This run uses the ASAP7 PDK with modified .lib files. The gates' delay, capacitance and power values were changed, so the results differ from those of the original ASAP7. The other PDK files (.lef, .gds, wire RC) are unchanged.

==> src/rtl/mbist_march_engine.sv <==
// SRAM self-test engine: MSCAN, checkerboard and March C- with pipelined compare.
// Define MBIST_FAIL_LOG_EN to capture the first-fail address and syndrome.
module mbist_march_engine #(
  parameter int ADDR_W = 8,
  parameter int DATA_W = 8
) (
  input  logic              CLK,
  input  logic              nRESET,
  input  logic              START,
  input  logic [1:0]        TESTTYPE,
  output logic [ADDR_W-1:0] MEM_ADDR,
  output logic [DATA_W-1:0] MEM_WDATA,
  output logic              MEM_WE,
  output logic              MEM_RE,
  input  logic [DATA_W-1:0] MEM_RDATA,
  output logic              BUSY,
  output logic              DONE,
  output logic              FAIL,
  output logic [ADDR_W-1:0] FAIL_ADDR,
  output logic [DATA_W-1:0] FAIL_SYND
);

  typedef enum logic [1:0] {
    S_IDLE, S_RUN, S_DRAIN, S_DONE
  } state_t;

  function automatic logic [DATA_W-1:0] ckb_pat();
    logic [DATA_W-1:0] p;
    for (int i = 0; i < DATA_W; i++) p[i] = (i % 2 == 0);
    return p;
  endfunction

  localparam logic [DATA_W-1:0] CKB_P = ckb_pat();

  state_t            state_q, state_d;
  logic [1:0]        type_q, type_d;
  logic [2:0]        elem_q, elem_d;
  logic [ADDR_W-1:0] cnt_q, cnt_d;
  logic              ph_q, ph_d;
  logic [ADDR_W-1:0] addr_q, addr_d;
  logic [DATA_W-1:0] wdata_q, wdata_d;
  logic              we_q, we_d;
  logic              re_q, re_d;
  logic [DATA_W-1:0] exp_q, exp_d;
  logic              chk_q, chk_d;
  logic [DATA_W-1:0] chk_exp_q, chk_exp_d;
  logic              busy_q, busy_d;
  logic              done_q, done_d;
  logic              fail_q, fail_d;

  logic              start_acc, issue;
  logic [1:0]        t;
  logic [2:0]        e, nelem;
  logic [ADDR_W-1:0] c, a;
  logic              p, pair, rd, dn, v0, v1;
  logic              op_rd, op_v;
  logic [DATA_W-1:0] base, val, synd;
  logic              mism;

  always_comb begin
    start_acc = START && TESTTYPE != 2'd3 &&
                (state_q == S_IDLE || state_q == S_DONE);
    t = start_acc ? TESTTYPE : type_q;
    e = start_acc ? 3'd0 : elem_q;
    c = start_acc ? '0 : cnt_q;
    p = start_acc ? 1'b0 : ph_q;

    // MSCAN/checkerboard: w,r,w,r; odd elements read, upper half inverted
    pair  = 1'b0;
    rd    = e[0];
    dn    = 1'b0;
    v0    = e[1];
    v1    = 1'b0;
    nelem = 3'd4;
    if (t == 2'd2) begin
      nelem = 3'd6;
      pair  = (e != 3'd0) && (e != 3'd5);
      rd    = (e != 3'd0);
      dn    = (e >= 3'd3);
      v0    = (e == 3'd2) || (e == 3'd4);
      v1    = ~v0;
    end

    a     = dn ? ~c : c;
    op_rd = pair ? ~p : rd;
    op_v  = (pair && p) ? v1 : v0;
    base  = '0;
    if (t == 2'd1) base = a[0] ? ~CKB_P : CKB_P;
    val   = base ^ {DATA_W{op_v}};

    state_d = state_q;
    type_d  = type_q;
    elem_d  = elem_q;
    cnt_d   = cnt_q;
    ph_d    = ph_q;
    addr_d  = '0;
    wdata_d = '0;
    we_d    = 1'b0;
    re_d    = 1'b0;
    exp_d   = exp_q;
    issue   = 1'b0;

    unique case (state_q)
      S_IDLE, S_DONE: begin
        if (start_acc) begin
          state_d = S_RUN;
          type_d  = TESTTYPE;
          elem_d  = 3'd0;
          cnt_d   = '0;
          ph_d    = 1'b0;
          issue   = 1'b1;
        end
      end
      S_RUN: begin
        if (elem_q == nelem) state_d = S_DRAIN;
        else issue = 1'b1;
      end
      S_DRAIN: state_d = S_DONE;
      default: state_d = S_IDLE;
    endcase

    if (issue) begin
      addr_d  = a;
      we_d    = ~op_rd;
      re_d    = op_rd;
      wdata_d = op_rd ? '0 : val;
      if (op_rd) exp_d = val;
      if (pair && !p) begin
        ph_d = 1'b1;
      end else begin
        ph_d = 1'b0;
        if (c == '1) begin
          cnt_d  = '0;
          elem_d = e + 3'd1;
        end else begin
          cnt_d = c + 1'b1;
        end
      end
    end

    chk_d     = re_q;
    chk_exp_d = exp_q;
    synd      = MEM_RDATA ^ chk_exp_q;
    mism      = chk_q && (synd != '0);
    fail_d    = start_acc ? 1'b0 : (fail_q | mism);
    busy_d    = (state_d == S_RUN) || (state_d == S_DRAIN);
    done_d    = (state_d == S_DONE);
  end

  always_ff @(posedge CLK or negedge nRESET) begin
    if (!nRESET) begin
      state_q   <= S_IDLE;
      type_q    <= '0;
      elem_q    <= '0;
      cnt_q     <= '0;
      ph_q      <= 1'b0;
      addr_q    <= '0;
      wdata_q   <= '0;
      we_q      <= 1'b0;
      re_q      <= 1'b0;
      exp_q     <= '0;
      chk_q     <= 1'b0;
      chk_exp_q <= '0;
      busy_q    <= 1'b0;
      done_q    <= 1'b0;
      fail_q    <= 1'b0;
    end else begin
      state_q   <= state_d;
      type_q    <= type_d;
      elem_q    <= elem_d;
      cnt_q     <= cnt_d;
      ph_q      <= ph_d;
      addr_q    <= addr_d;
      wdata_q   <= wdata_d;
      we_q      <= we_d;
      re_q      <= re_d;
      exp_q     <= exp_d;
      chk_q     <= chk_d;
      chk_exp_q <= chk_exp_d;
      busy_q    <= busy_d;
      done_q    <= done_d;
      fail_q    <= fail_d;
    end
  end

  assign MEM_ADDR  = addr_q;
  assign MEM_WDATA = wdata_q;
  assign MEM_WE    = we_q;
  assign MEM_RE    = re_q;
  assign BUSY      = busy_q;
  assign DONE      = done_q;
  assign FAIL      = fail_q;

`ifdef MBIST_FAIL_LOG_EN
  logic [ADDR_W-1:0] chk_addr_q, chk_addr_d;
  logic [ADDR_W-1:0] fail_addr_q, fail_addr_d;
  logic [DATA_W-1:0] fail_synd_q, fail_synd_d;

  always_comb begin
    chk_addr_d  = addr_q;
    fail_addr_d = fail_addr_q;
    fail_synd_d = fail_synd_q;
    if (start_acc) begin
      fail_addr_d = '0;
      fail_synd_d = '0;
    end else if (mism && !fail_q) begin
      fail_addr_d = chk_addr_q;
      fail_synd_d = synd;
    end
  end

  always_ff @(posedge CLK or negedge nRESET) begin
    if (!nRESET) begin
      chk_addr_q  <= '0;
      fail_addr_q <= '0;
      fail_synd_q <= '0;
    end else begin
      chk_addr_q  <= chk_addr_d;
      fail_addr_q <= fail_addr_d;
      fail_synd_q <= fail_synd_d;
    end
  end

  assign FAIL_ADDR = fail_addr_q;
  assign FAIL_SYND = fail_synd_q;
`else
  assign FAIL_ADDR = '0;
  assign FAIL_SYND = '0;
`endif

endmodule

==> config.mk <==
export PLATFORM = asap7
export DESIGN_NAME = mbist_march_engine
export DESIGN_NICKNAME = d
export VERILOG_FILES = /design/src/rtl/mbist_march_engine.sv
export SDC_FILE = /design/constraint.sdc
export NUM_CORES = 1
export LEC_CHECK = 0
export BC_NLDM_LIB_FILES = /design/modified/asap7sc7p5t_AO_RVT_FF_nldm_211120.lib /design/modified/asap7sc7p5t_INVBUF_RVT_FF_nldm_220122.lib /design/modified/asap7sc7p5t_OA_RVT_FF_nldm_211120.lib /design/modified/asap7sc7p5t_SIMPLE_RVT_FF_nldm_211120.lib /design/modified/asap7sc7p5t_SEQ_RVT_FF_nldm_220123.lib
export BUFFER_PORTS_ARGS = -buffer_cell BUFx3_ASAP7_75t_R
export CORE_MARGIN = 0.75
export CORE_UTILIZATION = 40
export CORNER = BC
export DETAILED_ROUTE_END_ITERATION = 10
export PLACE_DENSITY = 0.69
export SYNTH_ARGS = -nofsm -noshare
export SYNTH_HDL_FRONTEND = slang
export SYNTH_SLANG_ARGS = --single-unit
==> constraint.sdc <==
# times in ps, capacitances in fF
create_clock -name CLK -period 505 [get_ports CLK]
set_input_delay 50.5 -clock CLK [delete_from_list [all_inputs] [get_ports CLK]]
set_output_delay 50.5 -clock CLK [all_outputs]
set_load 3 [all_outputs]
==> asap7_excerpts/config.mk <==
# Excerpt of asap7/config.mk
# A value set with ?= is a default, which the design's own settings replace.
export DONT_USE_CELLS          = *x1p*_ASAP7* *xp*_ASAP7*
export DONT_USE_CELLS          += SDF* ICG*
export IO_PLACER_H             ?= M4
export IO_PLACER_V             ?= M5
export PLACE_DENSITY ?= 0.60
export MIN_ROUTING_LAYER       ?= M2
export MIN_CLK_ROUTING_LAYER   ?= M4
export MAX_ROUTING_LAYER       ?= M7
==> asap7_excerpts/tech.lef <==
# Excerpt of asap7/lef/asap7_tech_1x_201209.lef
LAYER M1
  TYPE ROUTING ;
  DIRECTION VERTICAL ;
  PITCH 0.036 ;
  WIDTH 0.018 ;
END M1
LAYER M2
  TYPE ROUTING ;
  DIRECTION HORIZONTAL ;
  WIDTH 0.018 ;
  PITCH 0.045 0.036 ;
END M2
LAYER M3
  TYPE ROUTING ;
  DIRECTION VERTICAL ;
  PITCH 0.036 ;
  WIDTH 0.018 ;
END M3
LAYER M4
  TYPE ROUTING ;
  DIRECTION HORIZONTAL ;
  PITCH 0.048 ;
  WIDTH 0.024 ;
END M4
LAYER M5
  TYPE ROUTING ;
  DIRECTION VERTICAL ;
  PITCH 0.048 ;
  WIDTH 0.024 ;
END M5
LAYER M6
  TYPE ROUTING ;
  DIRECTION HORIZONTAL ;
  PITCH 0.064 ;
  WIDTH 0.032 ;
END M6
LAYER M7
  TYPE ROUTING ;
  DIRECTION VERTICAL ;
  PITCH 0.064 ;
  WIDTH 0.032 ;
  TYPE ROUTING ;
  DIRECTION VERTICAL ;
END M7
# Excerpt of asap7/lef/asap7sc7p5t_28_R_1x_220121a.lef
SITE asap7sc7p5t
  CLASS CORE ;
  SIZE 0.054 BY 0.270 ;
END asap7sc7p5t
==> asap7_excerpts/setRC.tcl <==
# Excerpt of asap7/setRC.tcl
# Resistance in kohm and capacitance in fF, per um of wire. Final timing uses extracted values instead.
set_layer_rc -layer M2 -resistance 4.62311E-02 -capacitance 1.84542E-01
set_layer_rc -layer M3 -resistance 3.63251E-02 -capacitance 1.53955E-01
set_layer_rc -layer M4 -resistance 2.03083E-02 -capacitance 1.89434E-01
set_layer_rc -layer M5 -resistance 1.93005E-02 -capacitance 1.71593E-01
set_layer_rc -layer M6 -resistance 1.18619E-02 -capacitance 1.76146E-01
set_layer_rc -layer M7 -resistance 1.25311E-02 -capacitance 1.47030E-01
set_wire_rc -signal -resistance 3.23151E-02 -capacitance 1.73323E-01
set_wire_rc -clock -resistance 5.13971E-02 -capacitance 1.44549E-01
==> asap7_excerpts/modified/cells.lib <==
/* modified .lib: these are not the original PDK's values */
/* Excerpt of the modified library that the flow read. Cells: for some kinds of gate, the type with
   the most total area after synthesis of the first run. Some cells of the worst setup path after
   synthesis of the first run are included. Some of that path's arcs have their delay table, with
   only the index points near the path's slews and loads. Of an arc's conditions, only those that
   set its delay on the path are kept. Further tables are examples, with their first few index
   points only. Units and nominal conditions, the same in each file, are given once. Other cells,
   attributes and tables are omitted. */
/* /design/modified/asap7sc7p5t_AO_RVT_FF_nldm_211120.lib (modified) */
library (asap7sc7p5t_AO_RVT_FF_nldm_211120) {
  delay_model : table_lookup;
  capacitive_load_unit (1,ff);
  leakage_power_unit : "1pW";
  time_unit : "1ps";
  voltage_unit : "1V";
  nom_voltage : 0.77;
  lu_table_template (delay_template_7x7_x1) {
    variable_1 : input_net_transition;
    variable_2 : total_output_net_capacitance;
  }
  cell (AO211x2_ASAP7_75t_R) {
    area : 0.23328;
    pin (Y) {
      direction : output;
      function : "(A1 * A2) + (B) + (C)";
      max_capacitance : 92.16;
      timing () {
        related_pin : "A1";
        timing_sense : positive_unate;
        timing_type : combinational;
        cell_fall (delay_template_7x7_x1) {
          index_1 ("20, 40");
          index_2 ("1.44, 2.88");
          values ( \
            "37.9642, 42.7945", \
            "42.3495, 47.361" \
          );
        }
      }
    }
    pin (A1) {
      direction : input;
      capacitance : 0.659366;
      rise_capacitance : 0.64909;
      fall_capacitance : 0.659366;
    }
    pin (A2) {
      direction : input;
      capacitance : 0.624811;
      rise_capacitance : 0.618877;
      fall_capacitance : 0.624811;
    }
    pin (B) {
      direction : input;
      capacitance : 0.596497;
      rise_capacitance : 0.586389;
      fall_capacitance : 0.596497;
    }
    pin (C) {
      direction : input;
      capacitance : 0.623083;
      rise_capacitance : 0.623083;
      fall_capacitance : 0.621757;
    }
  }
  cell (AO21x1_ASAP7_75t_R) {
    area : 0.08748;
    leakage_power () {
      value : 109.9;
    }
    pin (Y) {
      direction : output;
      function : "(A1 * A2) + (B)";
      max_capacitance : 46.08;
    }
    pin (A1) {
      direction : input;
      capacitance : 0.409205;
      rise_capacitance : 0.409205;
      fall_capacitance : 0.403654;
    }
    pin (A2) {
      direction : input;
      capacitance : 0.418554;
      rise_capacitance : 0.418554;
      fall_capacitance : 0.418441;
    }
    pin (B) {
      direction : input;
      capacitance : 0.418746;
      rise_capacitance : 0.4137;
      fall_capacitance : 0.418746;
    }
  }
}
/* /design/modified/asap7sc7p5t_INVBUF_RVT_FF_nldm_220122.lib (modified) */
library (asap7sc7p5t_INVBUF_RVT_FF_nldm_211120) {
  lu_table_template (delay_template_7x7_x1) {
    variable_1 : input_net_transition;
    variable_2 : total_output_net_capacitance;
  }
  power_lut_template (power_template_7x7_x1) {
    variable_1 : input_transition_time;
    variable_2 : total_output_net_capacitance;
  }
  cell (BUFx2_ASAP7_75t_R) {
    area : 0.0729;
    leakage_power () {
      value : 162.65;
    }
    pin (Y) {
      direction : output;
      function : "A";
      max_capacitance : 92.16;
      internal_power () {
        related_pin : "A";
        rise_power (power_template_7x7_x1) {
          index_1 ("5, 10, 20");
          index_2 ("1.44, 2.88, 5.76");
          values ( \
            "0.205029, 0.214386, 0.224317", \
            "0.198892, 0.20704, 0.216494", \
            "0.193682, 0.199374, 0.204438" \
          );
        }
      }
    }
    pin (A) {
      direction : input;
      capacitance : 0.496256;
      rise_capacitance : 0.496256;
      fall_capacitance : 0.495967;
    }
  }
  cell (BUFx6f_ASAP7_75t_R) {
    area : 0.1458;
    pin (Y) {
      direction : output;
      function : "A";
      max_capacitance : 184.32;
      timing () {
        related_pin : "A";
        timing_sense : positive_unate;
        timing_type : combinational;
        cell_fall (delay_template_7x7_x1) {
          index_1 ("10, 20, 40");
          index_2 ("2.88, 5.76");
          values ( \
            "26.0619, 29.219", \
            "32.0592, 35.2652", \
            "40.6667, 44.0505" \
          );
        }
      }
    }
    pin (A) {
      direction : input;
      capacitance : 1.14652;
      rise_capacitance : 1.14652;
      fall_capacitance : 1.14347;
    }
  }
  cell (INVx1_ASAP7_75t_R) {
    area : 0.04374;
    leakage_power () {
      value : 46.9673;
    }
    pin (Y) {
      direction : output;
      function : "!A";
      max_capacitance : 46.08;
      timing () {
        related_pin : "A";
        timing_sense : negative_unate;
        timing_type : combinational;
        cell_rise (delay_template_7x7_x1) {
          index_1 ("5, 10, 20");
          index_2 ("0.72, 1.44, 2.88");
          values ( \
            "7.82505, 10.8004, 16.6267", \
            "10.0519, 13.3341, 19.1341", \
            "13.2032, 17.563, 24.4329" \
          );
        }
      }
      internal_power () {
        related_pin : "A";
        rise_power (power_template_7x7_x1) {
          index_1 ("5, 10");
          index_2 ("0.72, 1.44, 2.88");
          values ( \
            "0.199826, 0.205802, 0.210706", \
            "0.192398, 0.195995, 0.199635" \
          );
        }
      }
    }
    pin (A) {
      direction : input;
      capacitance : 0.690553;
      rise_capacitance : 0.690515;
      fall_capacitance : 0.690553;
    }
  }
}
/* /design/modified/asap7sc7p5t_OA_RVT_FF_nldm_211120.lib (modified) */
library (asap7sc7p5t_OA_RVT_FF_nldm_211120) {
  lu_table_template (delay_template_7x7_x1) {
    variable_1 : input_net_transition;
    variable_2 : total_output_net_capacitance;
  }
  cell (OAI21x1_ASAP7_75t_R) {
    area : 0.11664;
    leakage_power () {
      value : 127.289;
    }
    pin (Y) {
      direction : output;
      function : "(!A1 * !A2) + (!B)";
      max_capacitance : 46.08;
      timing () {
        related_pin : "A1";
        timing_sense : negative_unate;
        timing_type : combinational;
        cell_rise (delay_template_7x7_x1) {
          index_1 ("5, 10, 20");
          index_2 ("0.72, 1.44");
          values ( \
            "9.83509, 12.3067", \
            "11.7771, 14.2099", \
            "15.0181, 18.0271" \
          );
        }
      }
    }
    pin (A1) {
      direction : input;
      capacitance : 0.929407;
      rise_capacitance : 0.929407;
      fall_capacitance : 0.91869;
    }
    pin (A2) {
      direction : input;
      capacitance : 0.80919;
      rise_capacitance : 0.808207;
      fall_capacitance : 0.80919;
    }
    pin (B) {
      direction : input;
      capacitance : 1.03417;
      rise_capacitance : 1.0337;
      fall_capacitance : 1.03417;
    }
  }
}
/* /design/modified/asap7sc7p5t_SIMPLE_RVT_FF_nldm_211120.lib (modified) */
library (asap7sc7p5t_SIMPLE_RVT_FF_nldm_250407) {
  lu_table_template (delay_template_7x7) {
    variable_1 : input_net_transition;
    variable_2 : total_output_net_capacitance;
  }
  cell (AND2x2_ASAP7_75t_R) {
    area : 0.08748;
    cell_leakage_power : 162.673;
    leakage_power () {
      value : 162.673;
    }
    pin (Y) {
      direction : output;
      function : "(A * B)";
      max_capacitance : 92.16;
      timing () {
        related_pin : "B";
        timing_sense : positive_unate;
        timing_type : combinational;
        cell_rise (delay_template_7x7) {
          index_1 ("5, 10, 20");
          index_2 ("1.44, 2.88");
          values ( \
            "24.5939, 28.8382", \
            "27.0525, 31.2784", \
            "31.5591, 35.7827" \
          );
        }
      }
    }
    pin (A) {
      direction : input;
      capacitance : 0.373248;
      rise_capacitance : 0.373248;
      fall_capacitance : 0.365796;
    }
    pin (B) {
      direction : input;
      capacitance : 0.380827;
      rise_capacitance : 0.380252;
      fall_capacitance : 0.380827;
    }
  }
  cell (NAND2x1_ASAP7_75t_R) {
    area : 0.08748;
    cell_leakage_power : 127.79;
    leakage_power () {
      value : 127.79;
    }
    pin (Y) {
      direction : output;
      function : "(!A) + (!B)";
      max_capacitance : 46.08;
      timing () {
        related_pin : "A";
        timing_sense : negative_unate;
        timing_type : combinational;
        cell_rise (delay_template_7x7) {
          index_1 ("5, 10, 20");
          index_2 ("0.72, 1.44, 2.88");
          values ( \
            "10.6243, 13.3674, 18.6995", \
            "12.8698, 15.6292, 20.9977", \
            "16.8432, 20.1265, 25.7067" \
          );
        }
      }
    }
    pin (A) {
      direction : input;
      capacitance : 0.981872;
      rise_capacitance : 0.981872;
      fall_capacitance : 0.951232;
    }
    pin (B) {
      direction : input;
      capacitance : 0.9833;
      rise_capacitance : 0.981835;
      fall_capacitance : 0.9833;
    }
  }
  cell (NOR2x1_ASAP7_75t_R) {
    area : 0.08748;
    cell_leakage_power : 68.3506;
    leakage_power () {
      value : 68.3506;
    }
    pin (Y) {
      direction : output;
      function : "(!A * !B)";
      max_capacitance : 46.08;
      timing () {
        related_pin : "A";
        timing_sense : negative_unate;
        timing_type : combinational;
        cell_rise (delay_template_7x7) {
          index_1 ("5, 10");
          index_2 ("0.72, 1.44, 2.88");
          values ( \
            "7.34494, 9.38989, 13.3896", \
            "8.66425, 10.7745, 14.7941" \
          );
        }
      }
    }
    pin (A) {
      direction : input;
      capacitance : 0.81708;
      rise_capacitance : 0.789563;
      fall_capacitance : 0.81708;
    }
    pin (B) {
      direction : input;
      capacitance : 0.828143;
      rise_capacitance : 0.828143;
      fall_capacitance : 0.826673;
    }
  }
  cell (OR3x1_ASAP7_75t_R) {
    area : 0.08748;
    cell_leakage_power : 143.429;
    leakage_power () {
      value : 143.429;
    }
    pin (Y) {
      direction : output;
      function : "(A) + (B) + (C)";
      max_capacitance : 46.08;
    }
    pin (A) {
      direction : input;
      capacitance : 0.496808;
      rise_capacitance : 0.496808;
      fall_capacitance : 0.495875;
    }
    pin (B) {
      direction : input;
      capacitance : 0.466022;
      rise_capacitance : 0.45711;
      fall_capacitance : 0.466022;
    }
    pin (C) {
      direction : input;
      capacitance : 0.491164;
      rise_capacitance : 0.481204;
      fall_capacitance : 0.491164;
    }
  }
  cell (OR5x1_ASAP7_75t_R) {
    area : 0.11664;
    pin (Y) {
      direction : output;
      function : "(A) + (B) + (C) + (D) + (E)";
      max_capacitance : 46.08;
      timing () {
        related_pin : "C";
        timing_sense : positive_unate;
        timing_type : combinational;
        cell_fall (delay_template_7x7) {
          index_1 ("10, 20");
          index_2 ("0.72, 1.44, 2.88");
          values ( \
            "56.4503, 62.2982, 71.7773", \
            "59.7523, 65.5953, 75.07" \
          );
        }
      }
    }
    pin (A) {
      direction : input;
      capacitance : 0.431178;
      rise_capacitance : 0.431178;
      fall_capacitance : 0.429731;
    }
    pin (B) {
      direction : input;
      capacitance : 0.397083;
      rise_capacitance : 0.388424;
      fall_capacitance : 0.397083;
    }
    pin (C) {
      direction : input;
      capacitance : 0.39556;
      rise_capacitance : 0.386481;
      fall_capacitance : 0.39556;
    }
    pin (D) {
      direction : input;
      capacitance : 0.395869;
      rise_capacitance : 0.386084;
      fall_capacitance : 0.395869;
    }
    pin (E) {
      direction : input;
      capacitance : 0.426853;
      rise_capacitance : 0.416445;
      fall_capacitance : 0.426853;
    }
  }
  cell (TIEHIx1_ASAP7_75t_R) {
    area : 0.04374;
    cell_leakage_power : 1.44429;
    leakage_power () {
      value : 1.44429;
    }
    pin (H) {
      direction : output;
      function : "1";
    }
  }
  cell (XNOR2x2_ASAP7_75t_R) {
    area : 0.16038;
    cell_leakage_power : 194.5;
    leakage_power () {
      value : 194.5;
    }
    pin (Y) {
      direction : output;
      function : "(A * B) + (!A * !B)";
      max_capacitance : 92.16;
    }
    pin (A) {
      direction : input;
      capacitance : 0.76839;
      rise_capacitance : 0.763839;
      fall_capacitance : 0.76839;
    }
    pin (B) {
      direction : input;
      capacitance : 0.720181;
      rise_capacitance : 0.720181;
      fall_capacitance : 0.651934;
    }
  }
  cell (XOR2x2_ASAP7_75t_R) {
    area : 0.16038;
    pin (Y) {
      direction : output;
      function : "(A * !B) + (!A * B)";
      max_capacitance : 92.16;
      timing () {
        related_pin : "A";
        timing_sense : positive_unate;
        timing_type : combinational;
        when : "!B";
        cell_fall (delay_template_7x7) {
          index_1 ("40, 80");
          index_2 ("1.44, 2.88");
          values ( \
            "56.2788, 61.4283", \
            "71.1463, 76.516" \
          );
        }
      }
    }
    pin (A) {
      direction : input;
      capacitance : 0.707036;
      rise_capacitance : 0.65229;
      fall_capacitance : 0.707036;
    }
    pin (B) {
      direction : input;
      capacitance : 0.768035;
      rise_capacitance : 0.768035;
      fall_capacitance : 0.763392;
    }
  }
}
/* /design/modified/asap7sc7p5t_SEQ_RVT_FF_nldm_220123.lib (modified) */
library (asap7sc7p5t_SEQ_RVT_FF_nldm_220123) {
  lu_table_template (delay_template_7x7) {
    variable_1 : input_net_transition;
    variable_2 : total_output_net_capacitance;
  }
  power_lut_template (passive_power_template_7x1) {
    variable_1 : input_transition_time;
  }
  cell (DFFASRHQNx1_ASAP7_75t_R) {
    area : 0.37908;
    leakage_power () {
      value : 230.712;
    }
    pin (QN) {
      direction : output;
      function : "IQN";
      max_capacitance : 46.08;
      timing () {
        related_pin : "CLK";
        timing_sense : non_unate;
        timing_type : rising_edge;
        cell_fall (delay_template_7x7) {
          index_1 ("5, 10");
          index_2 ("1.44, 2.88, 5.76");
          values ( \
            "77.2417, 89.3051, 107.705", \
            "80.1778, 92.2425, 110.637" \
          );
        }
      }
    }
    pin (CLK) {
      direction : input;
      capacitance : 0.417616;
      rise_capacitance : 0.417616;
      fall_capacitance : 0.417455;
      internal_power () {
        when : "(!D * !RESETN * !SETN * !QN)";
        rise_power (passive_power_template_7x1) {
          index_1 ("5, 10, 20");
          values ( \
            "0.277635, 0.273618, 0.269727" \
          );
        }
      }
    }
    pin (D) {
      direction : input;
      capacitance : 0.517446;
      rise_capacitance : 0.517446;
      fall_capacitance : 0.515024;
    }
    pin (RESETN) {
      direction : input;
      capacitance : 0.666414;
      rise_capacitance : 0.666414;
      fall_capacitance : 0.664251;
    }
    pin (SETN) {
      direction : input;
      capacitance : 0.966502;
      rise_capacitance : 0.964551;
      fall_capacitance : 0.966502;
    }
    ff (IQN,IQNN) {
      clear : "!SETN";
      clocked_on : "CLK";
      next_state : "!D";
      preset : "!RESETN";
    }
  }
}
(results with the modified .lib)
# The excerpt's cells in the synthesized netlist of the first run
# lib_cell count area_um2
set synth_cells_by_type {}
lappend synth_cells_by_type {DFFASRHQNx1 36 13.647}
lappend synth_cells_by_type {BUFx2 33 2.406}
lappend synth_cells_by_type {INVx1 34 1.487}
lappend synth_cells_by_type {XNOR2x2 8 1.283}
lappend synth_cells_by_type {AND2x2 14 1.225}
lappend synth_cells_by_type {OR3x1 13 1.137}
lappend synth_cells_by_type {XOR2x2 7 1.123}
lappend synth_cells_by_type {AO21x1 11 0.962}
lappend synth_cells_by_type {NAND2x1 8 0.700}
lappend synth_cells_by_type {NOR2x1 7 0.612}
lappend synth_cells_by_type {OR5x1 5 0.583}
lappend synth_cells_by_type {AO211x2 2 0.467}
lappend synth_cells_by_type {OAI21x1 4 0.467}
lappend synth_cells_by_type {BUFx6f 1 0.146}
lappend synth_cells_by_type {TIEHIx1 1 0.044}
lappend synth_cells_by_type {{other types (17)} 51 5.847}
lappend synth_cells_by_type {total 235 32.134}

# Cell delays on the worst setup path before layout of the first run
# No wires, ideal clock.
dict set report synth_launch {
  kind {reg-to-reg}
  launch_clock_arrival_ps 0.0
}
# lib_cell arc edges input_slew_ps output_load_fF cell_delay_ps out_arrival_ps
set synth_path_arcs {}
lappend synth_path_arcs {DFFASRHQNx1 CLK->QN rise->fall 0.0 3.09 87.7 87.7}
lappend synth_path_arcs {XOR2x2 A->Y fall->fall 53.2 1.42 61.1 148.8}
lappend synth_path_arcs {OR3x1 C->Y fall->fall 19.0 0.60 40.0 188.8}
lappend synth_path_arcs {BUFx3 A->Y fall->fall 14.7 4.53 35.9 224.7}
lappend synth_path_arcs {AO211x2 A1->Y fall->fall 21.4 1.16 37.3 262.0}
lappend synth_path_arcs {AO31x2 A2->Y fall->fall 14.5 1.52 31.8 293.7}
lappend synth_path_arcs {BUFx6f A->Y fall->fall 13.9 5.70 31.5 325.3}
lappend synth_path_arcs {OR5x1 C->Y fall->fall 16.4 1.16 62.1 387.4}
lappend synth_path_arcs {XOR2x2 B->Y fall->rise 26.4 0.38 54.3 441.7}
lappend synth_path_arcs {AND2x2 B->Y rise->rise 12.7 0.52 25.6 467.3}
dict set report synth_capture {
  arrival_ps 467.3
  t_required_ps 476.3
  slack_ps 9.1
}

(results with the modified .lib)
==> results of run 1 <==
registers in the layout, summed over array words and instances, names as in the netlist:
| signal | flops |
|---|---|
| chk_exp_q | 2 |
| chk_q | 1 |
| MEM_ADDR | 8 |
| MEM_WDATA | 2 |
| type_q | 2 |
| BUSY | 1 |
| MEM_WE | 1 |
| FAIL | 1 |
| MEM_RE | 1 |
| chk_exp_d | 2 |
| cnt_q | 8 |
| elem_q | 3 |
| state_q | 2 |
| ph_q | 1 |
| DONE | 1 |
logic make-up (layout without fill, tap and decap cells):
family | count (synthesis) | after routing | synth area share
xor gates and xnor gates | 16 | 16 | 0.0803
and+or+nand+nor | 74 | 74 | 0.216
other | 2 | 52 | 0.00272
DFF | 36 | 36 | 0.425
buffers and inverters | 71 | 83 | 0.134
AOI/OAI and AO/OA | 36 | 36 | 0.143
what timing repair did:
item                       in CTS  in global routing
hold buffers                    2                  0
hold endpoints to repair       36                  0
setup endpoints to repair       0                  2
gates resized for setup         0                  1
setup buffers                   0                  1
worst max-delay path: cells and delay by family, from the launching register on:
kind | cells | cell delay [ps]
and+or+nand+nor | 3 | 156
xor gates and xnor gates | 2 | 117
DFF | 1 | 106
AOI/OAI and AO/OA | 2 | 90
final timing paths:
check | startpoint | cells after the start | end
min | START | 3 | DONE
max in group asynchronous | nRESET | 3 | chk_exp_q[6]
min in group asynchronous | nRESET | 3 | type_q[1]
max | state_q[1] | 7 | cnt_q[4]
min reg2reg | MEM_RE | 1 | chk_q
max reg2reg | state_q[1] | 7 | cnt_q[4]
synth_stat cells:
cell type,instances
AND2x2_ASAP7_75t_R,14
AND2x4_ASAP7_75t_R,1
AND3x1_ASAP7_75t_R,7
AND4x1_ASAP7_75t_R,2
AND5x1_ASAP7_75t_R,3
AO211x2_ASAP7_75t_R,2
AO21x1_ASAP7_75t_R,11
AO221x1_ASAP7_75t_R,4
AO31x2_ASAP7_75t_R,2
AO32x1_ASAP7_75t_R,1
AOI211x1_ASAP7_75t_R,3
AOI21x1_ASAP7_75t_R,5
BUFx2_ASAP7_75t_R,33
BUFx3_ASAP7_75t_R,3
BUFx6f_ASAP7_75t_R,1
DFFASRHQNx1_ASAP7_75t_R,36
INVx1_ASAP7_75t_R,34
NAND2x1_ASAP7_75t_R,8
NAND2x2_ASAP7_75t_R,1
NOR2x1_ASAP7_75t_R,7
OA211x2_ASAP7_75t_R,1
OA21x2_ASAP7_75t_R,3
OAI21x1_ASAP7_75t_R,4
OR2x2_ASAP7_75t_R,8
OR3x1_ASAP7_75t_R,13
OR4x1_ASAP7_75t_R,5
OR5x1_ASAP7_75t_R,5
TIEHIx1_ASAP7_75t_R,1
TIELOx1_ASAP7_75t_R,1
XNOR2x1_ASAP7_75t_R,1
XNOR2x2_ASAP7_75t_R,8
XOR2x2_ASAP7_75t_R,7
final cells by class:
cell class              instances  area (um^2)  area share
clock buffers                   6        0.539      0.0143
well taps                      64         1.87      0.0496
flip-flops and latches         36         13.6       0.363
multi-input cells             126         14.2       0.376
tie cells                      52         2.27      0.0604
inverters                      34         1.49      0.0395
clock inverters                 2        0.117     0.00310
repair buffers                 41         3.56      0.0945
cell usage in the layout, fill, tap and decap left out, types with 5 or more instances in the layout:
master / n
BUFx3_ASAP7_75t_R: 39
DFFASRHQNx1_ASAP7_75t_R: 36
TIEHIx1_ASAP7_75t_R: 36
INVx1_ASAP7_75t_R: 34
TIELOx1_ASAP7_75t_R: 16
AND2x2_ASAP7_75t_R: 13
OR3x1_ASAP7_75t_R: 13
AO21x1_ASAP7_75t_R: 11
XNOR2x2_ASAP7_75t_R: 8
NAND2x1_ASAP7_75t_R: 8
OR2x2_ASAP7_75t_R: 8
XOR2x2_ASAP7_75t_R: 7
AND3x1_ASAP7_75t_R: 7
NOR2x1_ASAP7_75t_R: 7
BUFx2_ASAP7_75t_R: 7
AOI21x1_ASAP7_75t_R: 5
OR4x1_ASAP7_75t_R: 5
OR5x1_ASAP7_75t_R: 5
metal layers:
layer	global-route usage	wire length (um)
M6	0	0
M4	0.0228	55
M3	0.118	257
M5	0.0234	22
M7	0	0
M2	0.128	187
report_power, final:
part | switching [mW] | internal, mW
Clock | 0.0324 | 0.0223
Combinational | 0.0908 | 0.116
Sequential | 0.0246 | 0.116
Total | 0.148 | 0.254
==> impl_results.md, run 1 <==
* Final weighted congestion in routability-driven placement at between 0.5 and 0.6
* Die X-Extent at approximately 10 um
* Class of the most critical setup path: flip-flop to flip-flop
* Post-synthesis sequential element count at 36
* Largest stage delay on the critical path at 106 ps
* Effective utilization at floorplan at 0.417
* Placed wire-length estimate after detailed placement at 388 um
* Die area at 109 um^2
* Deepest clock path buffer count at 2
* Global-route usage over all layers at 0.0597
* ANT cells at 0
* Worst-margin pin slew at ~190 ps
* Shortest clock period the worst path allows after layout at 494 ps
* Routed Antenna Nets at 0
* Final Power at 0.402 mW
* Setup violation total in the final timing report at 0
* Residual DRC at 0
* Number of nets in the layout at ~310
* CP max stage cell: DFFASRHQNx1_ASAP7_75t_R
* Area of the mapped netlist at roughly 32 um^2
* Fin Setup TNS at 0 ps
* Final period utilization at 0.978
* Core Util, Final at 0.489
* Share of the synthesized area in the top cell type at 0.425
* Largest net degree at the start of global routing at 37
* Headroom to the max-slew limit at 0.410
* Initial DRC Count at 65
* Unrepaired setup endpoints after global routing: no
* Number of placed I/O pins at 50
* R2r setup slk at 11 ps
* Number of global-route vias before repair at 1,937
* Via-to-Cell Ratio at ~5.8
* Area of the core at 77.0 um^2
* Post-route clock skew at 5.97 ps
* Hold Crit Class: input port to flip-flop
* Fmax at ~2000 MHz
* Most repeated library cell on the critical path: XOR2x2_ASAP7_75t_R
* Critical path launch point type: flip-flop
* # H-tree levels at 2
* Y dimension of the die at 10.5 um
* TritonCTS buffer count at 5
* Worst endpoint data arrival time at 547 ps
* Global-route wire length before repair at ~860 um
* Largest area contributor in the netlist: DFFASRHQNx1_ASAP7_75t_R
* Pre-CTS setup slack at about 21 ps
* Static Leak at 30.6 nW
* Biggest area contributors in the synthesized netlist: DFFASRHQNx1_ASAP7_75t_R, BUFx2_ASAP7_75t_R, INVx1_ASAP7_75t_R
* Fraction of final layout cells with drive strength greater than 1 at 0.323
* Peak supply drop at 2.46 mV
* Synthesized instance count at 235
* Overflow left after global routing at 0
* Vias at 2,090
* Cell breakdown of the critical path: XOR2x2 -> OR3x1 -> AO211x2 -> AO31x2 -> OR5x1 -> XOR2x2 -> AND2x2
* Synth warnings at 1
* Largest fanout on the critical path at 11
* Sequential area share after synthesis at 0.425
* Number of placement rows at 32
* Buffers added on ports at 33
* Hold violation count in the final report at 0
* Number of sinks driven by the clock tree at 36
* Cell Pwr Density at 10,700 nW/um^2
* Post-DP Area at 36.7 um^2
* TritonCTS clock tree: built
* Number of slew-limit violations in the final report at 0
* P&R area growth vs syn at 17.2%
* Count of maximum capacitance violations at 0
* Clock-pin transition on the worst setup and hold timing paths at 45 ps
* Non-filler cells in the finished layout at between 300 and 400
* Total wire length after detailed routing at 522 um
* Buffer type at the clock tree root: BUFx2_ASAP7_75t_R
* DP Cell Count at 350
* Endpoint required time on the critical path at roughly 560 ps
* Clock insertion delay at the later pin of the skew report at 76 ps
* Number of fill cells at roughly 420
* Post-route worst setup slack at between 10 and 15 ps
* Post-synthesis cell type count at 32
* Count of TritonRoute iterations in the first routing pass at 3
* Post-synthesis area per instance at roughly 0.14 um^2
* Wire per inst at 1.45 um
* Cell area after layout at 37.6 um^2
* Worst setup EP type: flip-flop
* Status: finished, final reports clean
* Worst Hold Margin at roughly 20 ps
Note: power is estimated with default switching activity, not from simulation.
==> inputs of run 2 (changes only) <==
- CORE_UTILIZATION: 40 -> 25
- PLACE_DENSITY: 0.69 -> 0.5
(results with the modified .lib)
==> impl_results.md, run 2 (synthesized netlist as in run 1, its figures left out) <==
* Status: finished, final reports clean
* Number of placement rows at 41 (+28%)
* # H-tree levels at 2 (unchanged)
* Count of TritonRoute iterations in the first routing pass at 3 (unchanged)
* ANT cells at 0 (unchanged)
* Deepest clock path buffer count at 2 (unchanged)
* Largest net degree at the start of global routing at 37 (unchanged)
* Final period utilization at 0.953 (-0.0252)
* Routed length on M2 at 220 um (+18%)
* Via-to-Cell Ratio at 5.27 (-9.0%)
* Most repeated library cell on the critical path: XOR2x2_ASAP7_75t_R
* Number of sinks driven by the clock tree at 36 (unchanged)
* Peak supply drop at 2.94 mV (+20%)
* Clock insertion delay at the later pin of the skew report at 85 ps (+9 ps)
* Die area at 165 um^2 (+51%)
* Number of nets in the layout at 311 (+0.65%)
* Effective utilization at floorplan at 0.257 (-0.160)
* Largest fanout on the critical path at 11 (unchanged)
* Count of maximum capacitance violations at 0 (unchanged)
* Fin Setup TNS at 0 ps (unchanged)
* Commonest cells after routing, fill and taps aside: BUFx3_ASAP7_75t_R, DFFASRHQNx1_ASAP7_75t_R, TIEHIx1_ASAP7_75t_R, INVx1_ASAP7_75t_R, TIELOx1_ASAP7_75t_R
* Worst-margin pin slew at 188 ps (-0.760 ps)
* Number of slew-limit violations in the final report at 0 (unchanged)
* Unrepaired setup endpoints after global routing: no
* Critical path launch point type: flip-flop
* Buffer type at the clock tree root: BUFx4_ASAP7_75t_R
* Number of fill cells at 632 (+52%)
* Routed Antenna Nets at 0 (unchanged)
* Number of placed I/O pins at 50 (unchanged)
* DR WL M3 at 249 um (-3.1%)
* CP max stage cell: DFFASRHQNx1_ASAP7_75t_R
* Largest stage delay on the critical path at 100 ps (-6 ps)
* Worst endpoint data arrival time at 543 ps (-4 ps)
* P&R area growth vs syn at 19.7%
* Hold violation count in the final report at 0 (unchanged)
* Placed wire-length estimate after detailed placement at 404 um (+4.1%)
* Final weighted congestion in routability-driven placement at 0.543 (+4.4%)
* Fraction of final layout cells with drive strength greater than 1 at 0.331 (+0.00787)
* TritonCTS buffer count at 5 (unchanged)
* Cell breakdown of the critical path: XOR2x2 -> OR3x2 -> AO211x2 -> AO31x2 -> OR5x1 -> XOR2x2 -> AND2x2
* Cell Pwr Density at 10,600 nW/um^2 (-0.66%)
* Number of global-route vias before repair at 1,978 (+2.1%)
* Post-route clock skew at 5.20 ps (-0.767 ps)
* Most common cell after layout, fill and taps aside: BUFx3_ASAP7_75t_R
* Overflow left after global routing at 0 (unchanged)
* Wire per inst at 1.40 um (-2.9%)
* Global-route usage over all layers at 0.0419 (-0.0178)
* Shortest clock period the worst path allows after layout at 481 ps (-12.7 ps)
* Total wire length after detailed routing at 535 um (+2.5%)
* Residual DRC at 0 (unchanged)
* Y dimension of the die at 12.8 um (+23%)
* Die X-Extent at 12.8 um (+23%)
* TritonCTS clock tree: built
* Area of the core at 125 um^2 (+62%)
* Static Leak at 31.3 nW (+2.3%)
* Worst setup EP type: flip-flop
* Endpoint required time on the critical path at 567 ps (+9 ps)
* Setup violation total in the final timing report at 0 (unchanged)
* Fmax at 2080 MHz (+2.6%)
* Buffers added on ports at 33 (unchanged)
* Routed wire length on M4 at 49 um (-11%)
* Hold Crit Class: input port to flip-flop
* Class of the most critical setup path: flip-flop to flip-flop
* Clock-pin transition on the worst setup and hold timing paths at 30 ps (-14 ps)
* Worst Hold Margin at 13.4 ps (-6.19 ps)
* Headroom to the max-slew limit at 0.412 (+0.00238)
* Global-route wire length before repair at 895 um (+4.1%)
* Initial DRC Count at 66 (+1.5%)
* Vias at 2,008 (-3.9%)
==> run 2: cell count changes in the layout (fill, tap and decap cells not counted) <==
cell / change
BUFx2_ASAP7_75t_R: -5
BUFx4_ASAP7_75t_R: +5
BUFx6f_ASAP7_75t_R: +2
INVx3_ASAP7_75t_R: +2
AND2x2_ASAP7_75t_R: +1
AND2x4_ASAP7_75t_R: -1
BUFx8_ASAP7_75t_R: -1
INVx2_ASAP7_75t_R: -1
OR3x1_ASAP7_75t_R: -1
OR3x2_ASAP7_75t_R: +1
==> run 2: per-layer routing <==
metal	share of wire	vias up	global-route usage
M7	0	-	0
M3	0.47	101	0.0797
M2	0.41	1062	0.0965
M1	-	815	-
M6	0	0	0
M4	0.092	30	0.0193
M5	0.032	0	0.0105
==> run 2: cell type report <==
cell class                 count  area, um^2  area share
clock buffer                   5       0.510      0.0133
clock inverter                 3       0.204     0.00531
inverter                      34        1.49      0.0387
multi-input combinational    126        14.1       0.367
sequential                    36        13.6       0.355
tap                           82        2.39      0.0621
tie                           52        2.27      0.0591
timing repair buffer          43        3.85       0.100
==> run 2: through the flow <==
stage	area (um^2)	utilization	cells	setup slack, ps	total power, mW
global route	38.5	0.308	381	9.60	0.429
global placement	37.3	0.298	368	15.7	0.350
detailed placement	37.3	0.298	368	8.39	0.352
finish	38.5	0.308	381	23.6	0.408
floorplan	34.3	-	285	9.06	0.319
CTS	38.1	0.305	378	0.939	0.412
==> run 2: report_power, final <==
| part | internal, mW | switching [mW] |
|---|---|---|
| clock network | 0.0253 | 0.0355 |
| registers | 0.116 | 0.0240 |
| logic | 0.116 | 0.0912 |
==> run 2: critical path: cells and delay by family (launching register included) <==
kind	cells	cell delay, ps
AOI/OAI and AO/OA	2	88
and+or+nand+nor	3	159
DFF	1	100
xor gates and xnor gates	2	110
==> run 2: worst paths after layout <==
path | startpoint | to | slack [ps] | depth (start not counted)
hold reg to reg | MEM_RE | chk_q | 60 | 1
setup / recovery | state_q[0] | cnt_q[4] | 24 | 7
setup reg to reg | state_q[0] | cnt_q[4] | 24 | 7
min in group asynchronous | nRESET | elem_q[2] | 26 | 3
hold / removal | TESTTYPE[0] | type_q[1] | 13 | 3
max in group asynchronous | nRESET | chk_exp_q[6] | 432 | 3
==> run 2: repair_timing <==
| item | in CTS | in global routing |
|---|---|---|
| hold buffers | 2 | 0 |
| endpoints found under the setup margin | 0 | 2 |
| setup buffers | 0 | 3 |
| resized for setup | 0 | 1 |
| hold endpoints to repair | 36 | 0 |
==> inputs of run 3 (changes only) <==
--- a/config.mk
+++ b/config.mk
@@ -14,2 +14,3 @@
 export PLACE_DENSITY = 0.5
+export SETUP_SLACK_MARGIN = 30.0
 export SYNTH_ARGS = -nofsm -noshare
==> constraint.sdc (replaced) <==
# times in ps, capacitances in fF
create_clock -name CLK -period 505 [get_ports CLK]
set_input_delay 25.25 -clock CLK [delete_from_list [all_inputs] [get_ports CLK]]
set_output_delay 25.25 -clock CLK [all_outputs]
set_load 3 [all_outputs]
(results with the modified .lib)
==> impl_results.md, run 3 (synthesized netlist as in run 1, its figures left out) <==
* Unrepaired setup endpoints after global routing: yes
* Critical path launch point type: flip-flop
* Post-route clock skew at 6.01 ps (+0.802 ps)
* Commonest cells after routing, fill and taps aside: BUFx3_ASAP7_75t_R, DFFASRHQNx1_ASAP7_75t_R, TIEHIx1_ASAP7_75t_R, INVx1_ASAP7_75t_R, TIELOx1_ASAP7_75t_R
* P&R area growth vs syn at 23.0%
* Number of placed I/O pins at 50 (unchanged)
* Final weighted congestion in routability-driven placement at 0.538 (-0.92%)
* Initial DRC Count at 61 (-7.6%)
* Die X-Extent at 12.8 um (unchanged)
* Via-to-Cell Ratio at 5.49 (+4.2%)
* ANT cells at 0 (unchanged)
* Fmax at 2100 MHz (+0.98%)
* Worst setup startpoint: state_q[0]
* Worst endpoint data arrival time at 537 ps (-6 ps)
* Placed wire-length estimate after detailed placement at 393 um (-2.7%)
* Logic depth of the worst register-to-register path at 7 (unchanged)
* Most repeated library cell on the critical path: XOR2x2_ASAP7_75t_R
* Die area at 165 um^2 (unchanged)
* Area of the core at 125 um^2 (unchanged)
* Total stage count of the critical path at 7 (unchanged)
* Setup violation total in the final timing report at 0 (unchanged)
* Buffers plus inverters on the worst setup path at 0 (unchanged)
* Final Power at 0.425 mW (+4.2%)
* Headroom to the max-slew limit at 0.410 (-0.00204)
* Largest fanout on the critical path at 7 (-4)
* Cell breakdown of the critical path: XOR2x2 -> OR3x2 -> AO211x2 -> AO31x2 -> OR5x1 -> XOR2x2 -> AND2x2
* Wire per inst at 1.42 um (+0.90%)
* Static Leak at 33.2 nW (+6.1%)
* Capture point of the worst reg-to-reg path: cnt_q[4]
* Hold Crit Class: input port to async pin
* Fraction of final layout cells with drive strength greater than 1 at 0.359 (+0.0281)
* Buffer type at the clock tree root: BUFx4_ASAP7_75t_R
* Shortest clock period the worst path allows after layout at 477 ps (-4.66 ps)
* Fin Setup TNS at 0 ps (unchanged)
* CP max stage cell: DFFASRHQNx1_ASAP7_75t_R
* Global-route wire length before repair at 899 um (+0.45%)
* Critical Path Sink: cnt_q[4]
* Y dimension of the die at 12.8 um (unchanged)
* Total wire length after detailed routing at 554 um (+3.6%)
* Global-route usage over all layers at 0.0421 (+0.000114)
* Largest net degree at the start of global routing at 37 (unchanged)
* Endpoint required time on the critical path at 566 ps (about the same)
* M3 Track Usage GR at 0.0791 (-0.000561)
* Busiest layer in global routing: M2
* Status: finished, final reports clean
* Peak supply drop at 3.16 mV (+7.4%)
* Count of TritonRoute iterations in the first routing pass at 2 (-1)
* Deepest clock path buffer count at 2 (unchanged)
* Residual DRC at 0 (unchanged)
* Global Route M4 Usage at 0.0168 (-0.00244)
* Final period utilization at 0.944 (-0.00923)
* Count of maximum capacitance violations at 0 (unchanged)
* Number of global-route vias before repair at 2,008 (+1.5%)
* Number of sinks driven by the clock tree at 36 (unchanged)
* R2r setup slk at 28 ps (+5 ps)
* TritonCTS clock tree: built
* M2 track utilization from global routing at 0.0950 (-0.00152)
* Number of nets in the layout at 321 (+3.2%)
* # H-tree levels at 2 (unchanged)
* Number of placement rows at 41 (unchanged)
* Largest stage delay on the critical path at 101 ps (about the same)
* Vias at 2,147 (+6.9%)
* Buffers added on ports at 33 (unchanged)
* Overflow left after global routing at 0 (unchanged)
* Cell Pwr Density at 10,800 nW/um^2 (+1.4%)
* Class of the most critical setup path: flip-flop to flip-flop
* Gate family responsible for the most delay along the worst path: simple AND/OR/NAND/NOR gates
* Worst setup EP type: flip-flop
* Clock-pin transition on the worst setup and hold timing paths at 31 ps (about the same)
* Worst-margin pin slew at 189 ps (+0.652 ps)
* Number of slew-limit violations in the final report at 0 (unchanged)
* Clock insertion delay at the later pin of the skew report at 84 ps (about the same)
* Hold violation count in the final report at 0 (unchanged)
* Effective utilization at floorplan at 0.257 (unchanged)
* TritonCTS buffer count at 5 (unchanged)
* Routed Antenna Nets at 0 (unchanged)
* Most common cell after layout, fill and taps aside: BUFx3_ASAP7_75t_R
* Source of the worst register-to-register timing path: state_q[0]
-- run 3: cell types whose count changed in the layout (fill, tap and decap cells not counted), sizes merged --
cell	change
BUF	+11
INV	-2
AO31	+1
-- run 3: where the power goes --
group / switching [mW] / internal (mW)
registers: 0.0239 / 0.116
clock network: 0.0325 / 0.0332
logic: 0.0948 / 0.125
total: 0.151 / 0.274
-- run 3: cell type report --
class | instances | area (um^2)
clock inverters | 1 | 0.0729
flip-flops and latches | 36 | 13.6
inverters | 34 | 1.49
well taps | 82 | 2.39
multi-input cells | 127 | 14.4
fillers | 592 | 85.4
repair buffers | 52 | 4.52
clock buffers | 7 | 0.758
tie cells | 52 | 2.27
-- run 3: worst min path at each step --
stage	to	cells after the start	from
floorplan	BUSY	0	nRESET
finish	state_q[1]	3	nRESET
global placement	state_q[0]	1	nRESET
CTS	state_q[1]	3	nRESET
global route	state_q[1]	3	nRESET
detailed placement	state_q[1]	1	nRESET
-- run 3: stage by stage --
step                      std cells  hold slack [ps]  setup WS, ps  utilization  area [um^2]
after floorplan                 285            -7.04          17.5            -         34.3
after global placement          367             38.6          19.8        0.297         37.1
after detailed placement        367             39.4          11.8        0.297         37.1
after CTS                       386             4.39          28.6        0.313         39.1
after global routing            391             3.88          19.2        0.316         39.5
final                           391             1.52          28.3        0.316         39.5
-- run 3: routing by layer --
layer  part of all wire  vias up  wire, um
M2                 0.42     1185       232
M7                    0        -         0
M3                 0.46       89       255
M4                0.072       35        40
M1                    -      838         -
M5                0.047        0        26
M6                    0        0         0
-- run 3: repair_timing --
item                                   in CTS  in global routing
setup endpoints to repair                  13                  5
cloned                                      1                  0
hold buffers                                6                  0
pin swaps                                   7                  7
endpoints found under the hold margin      39                  0
setup buffers                               4                  5
resized for setup                           2                  1
-- run 3: tightest hold or removal path, cell delays in order --
cell,delay [ps]
BUFx2_ASAP7_75t_R,19
BUFx3_ASAP7_75t_R,23
BUFx2_ASAP7_75t_R,90
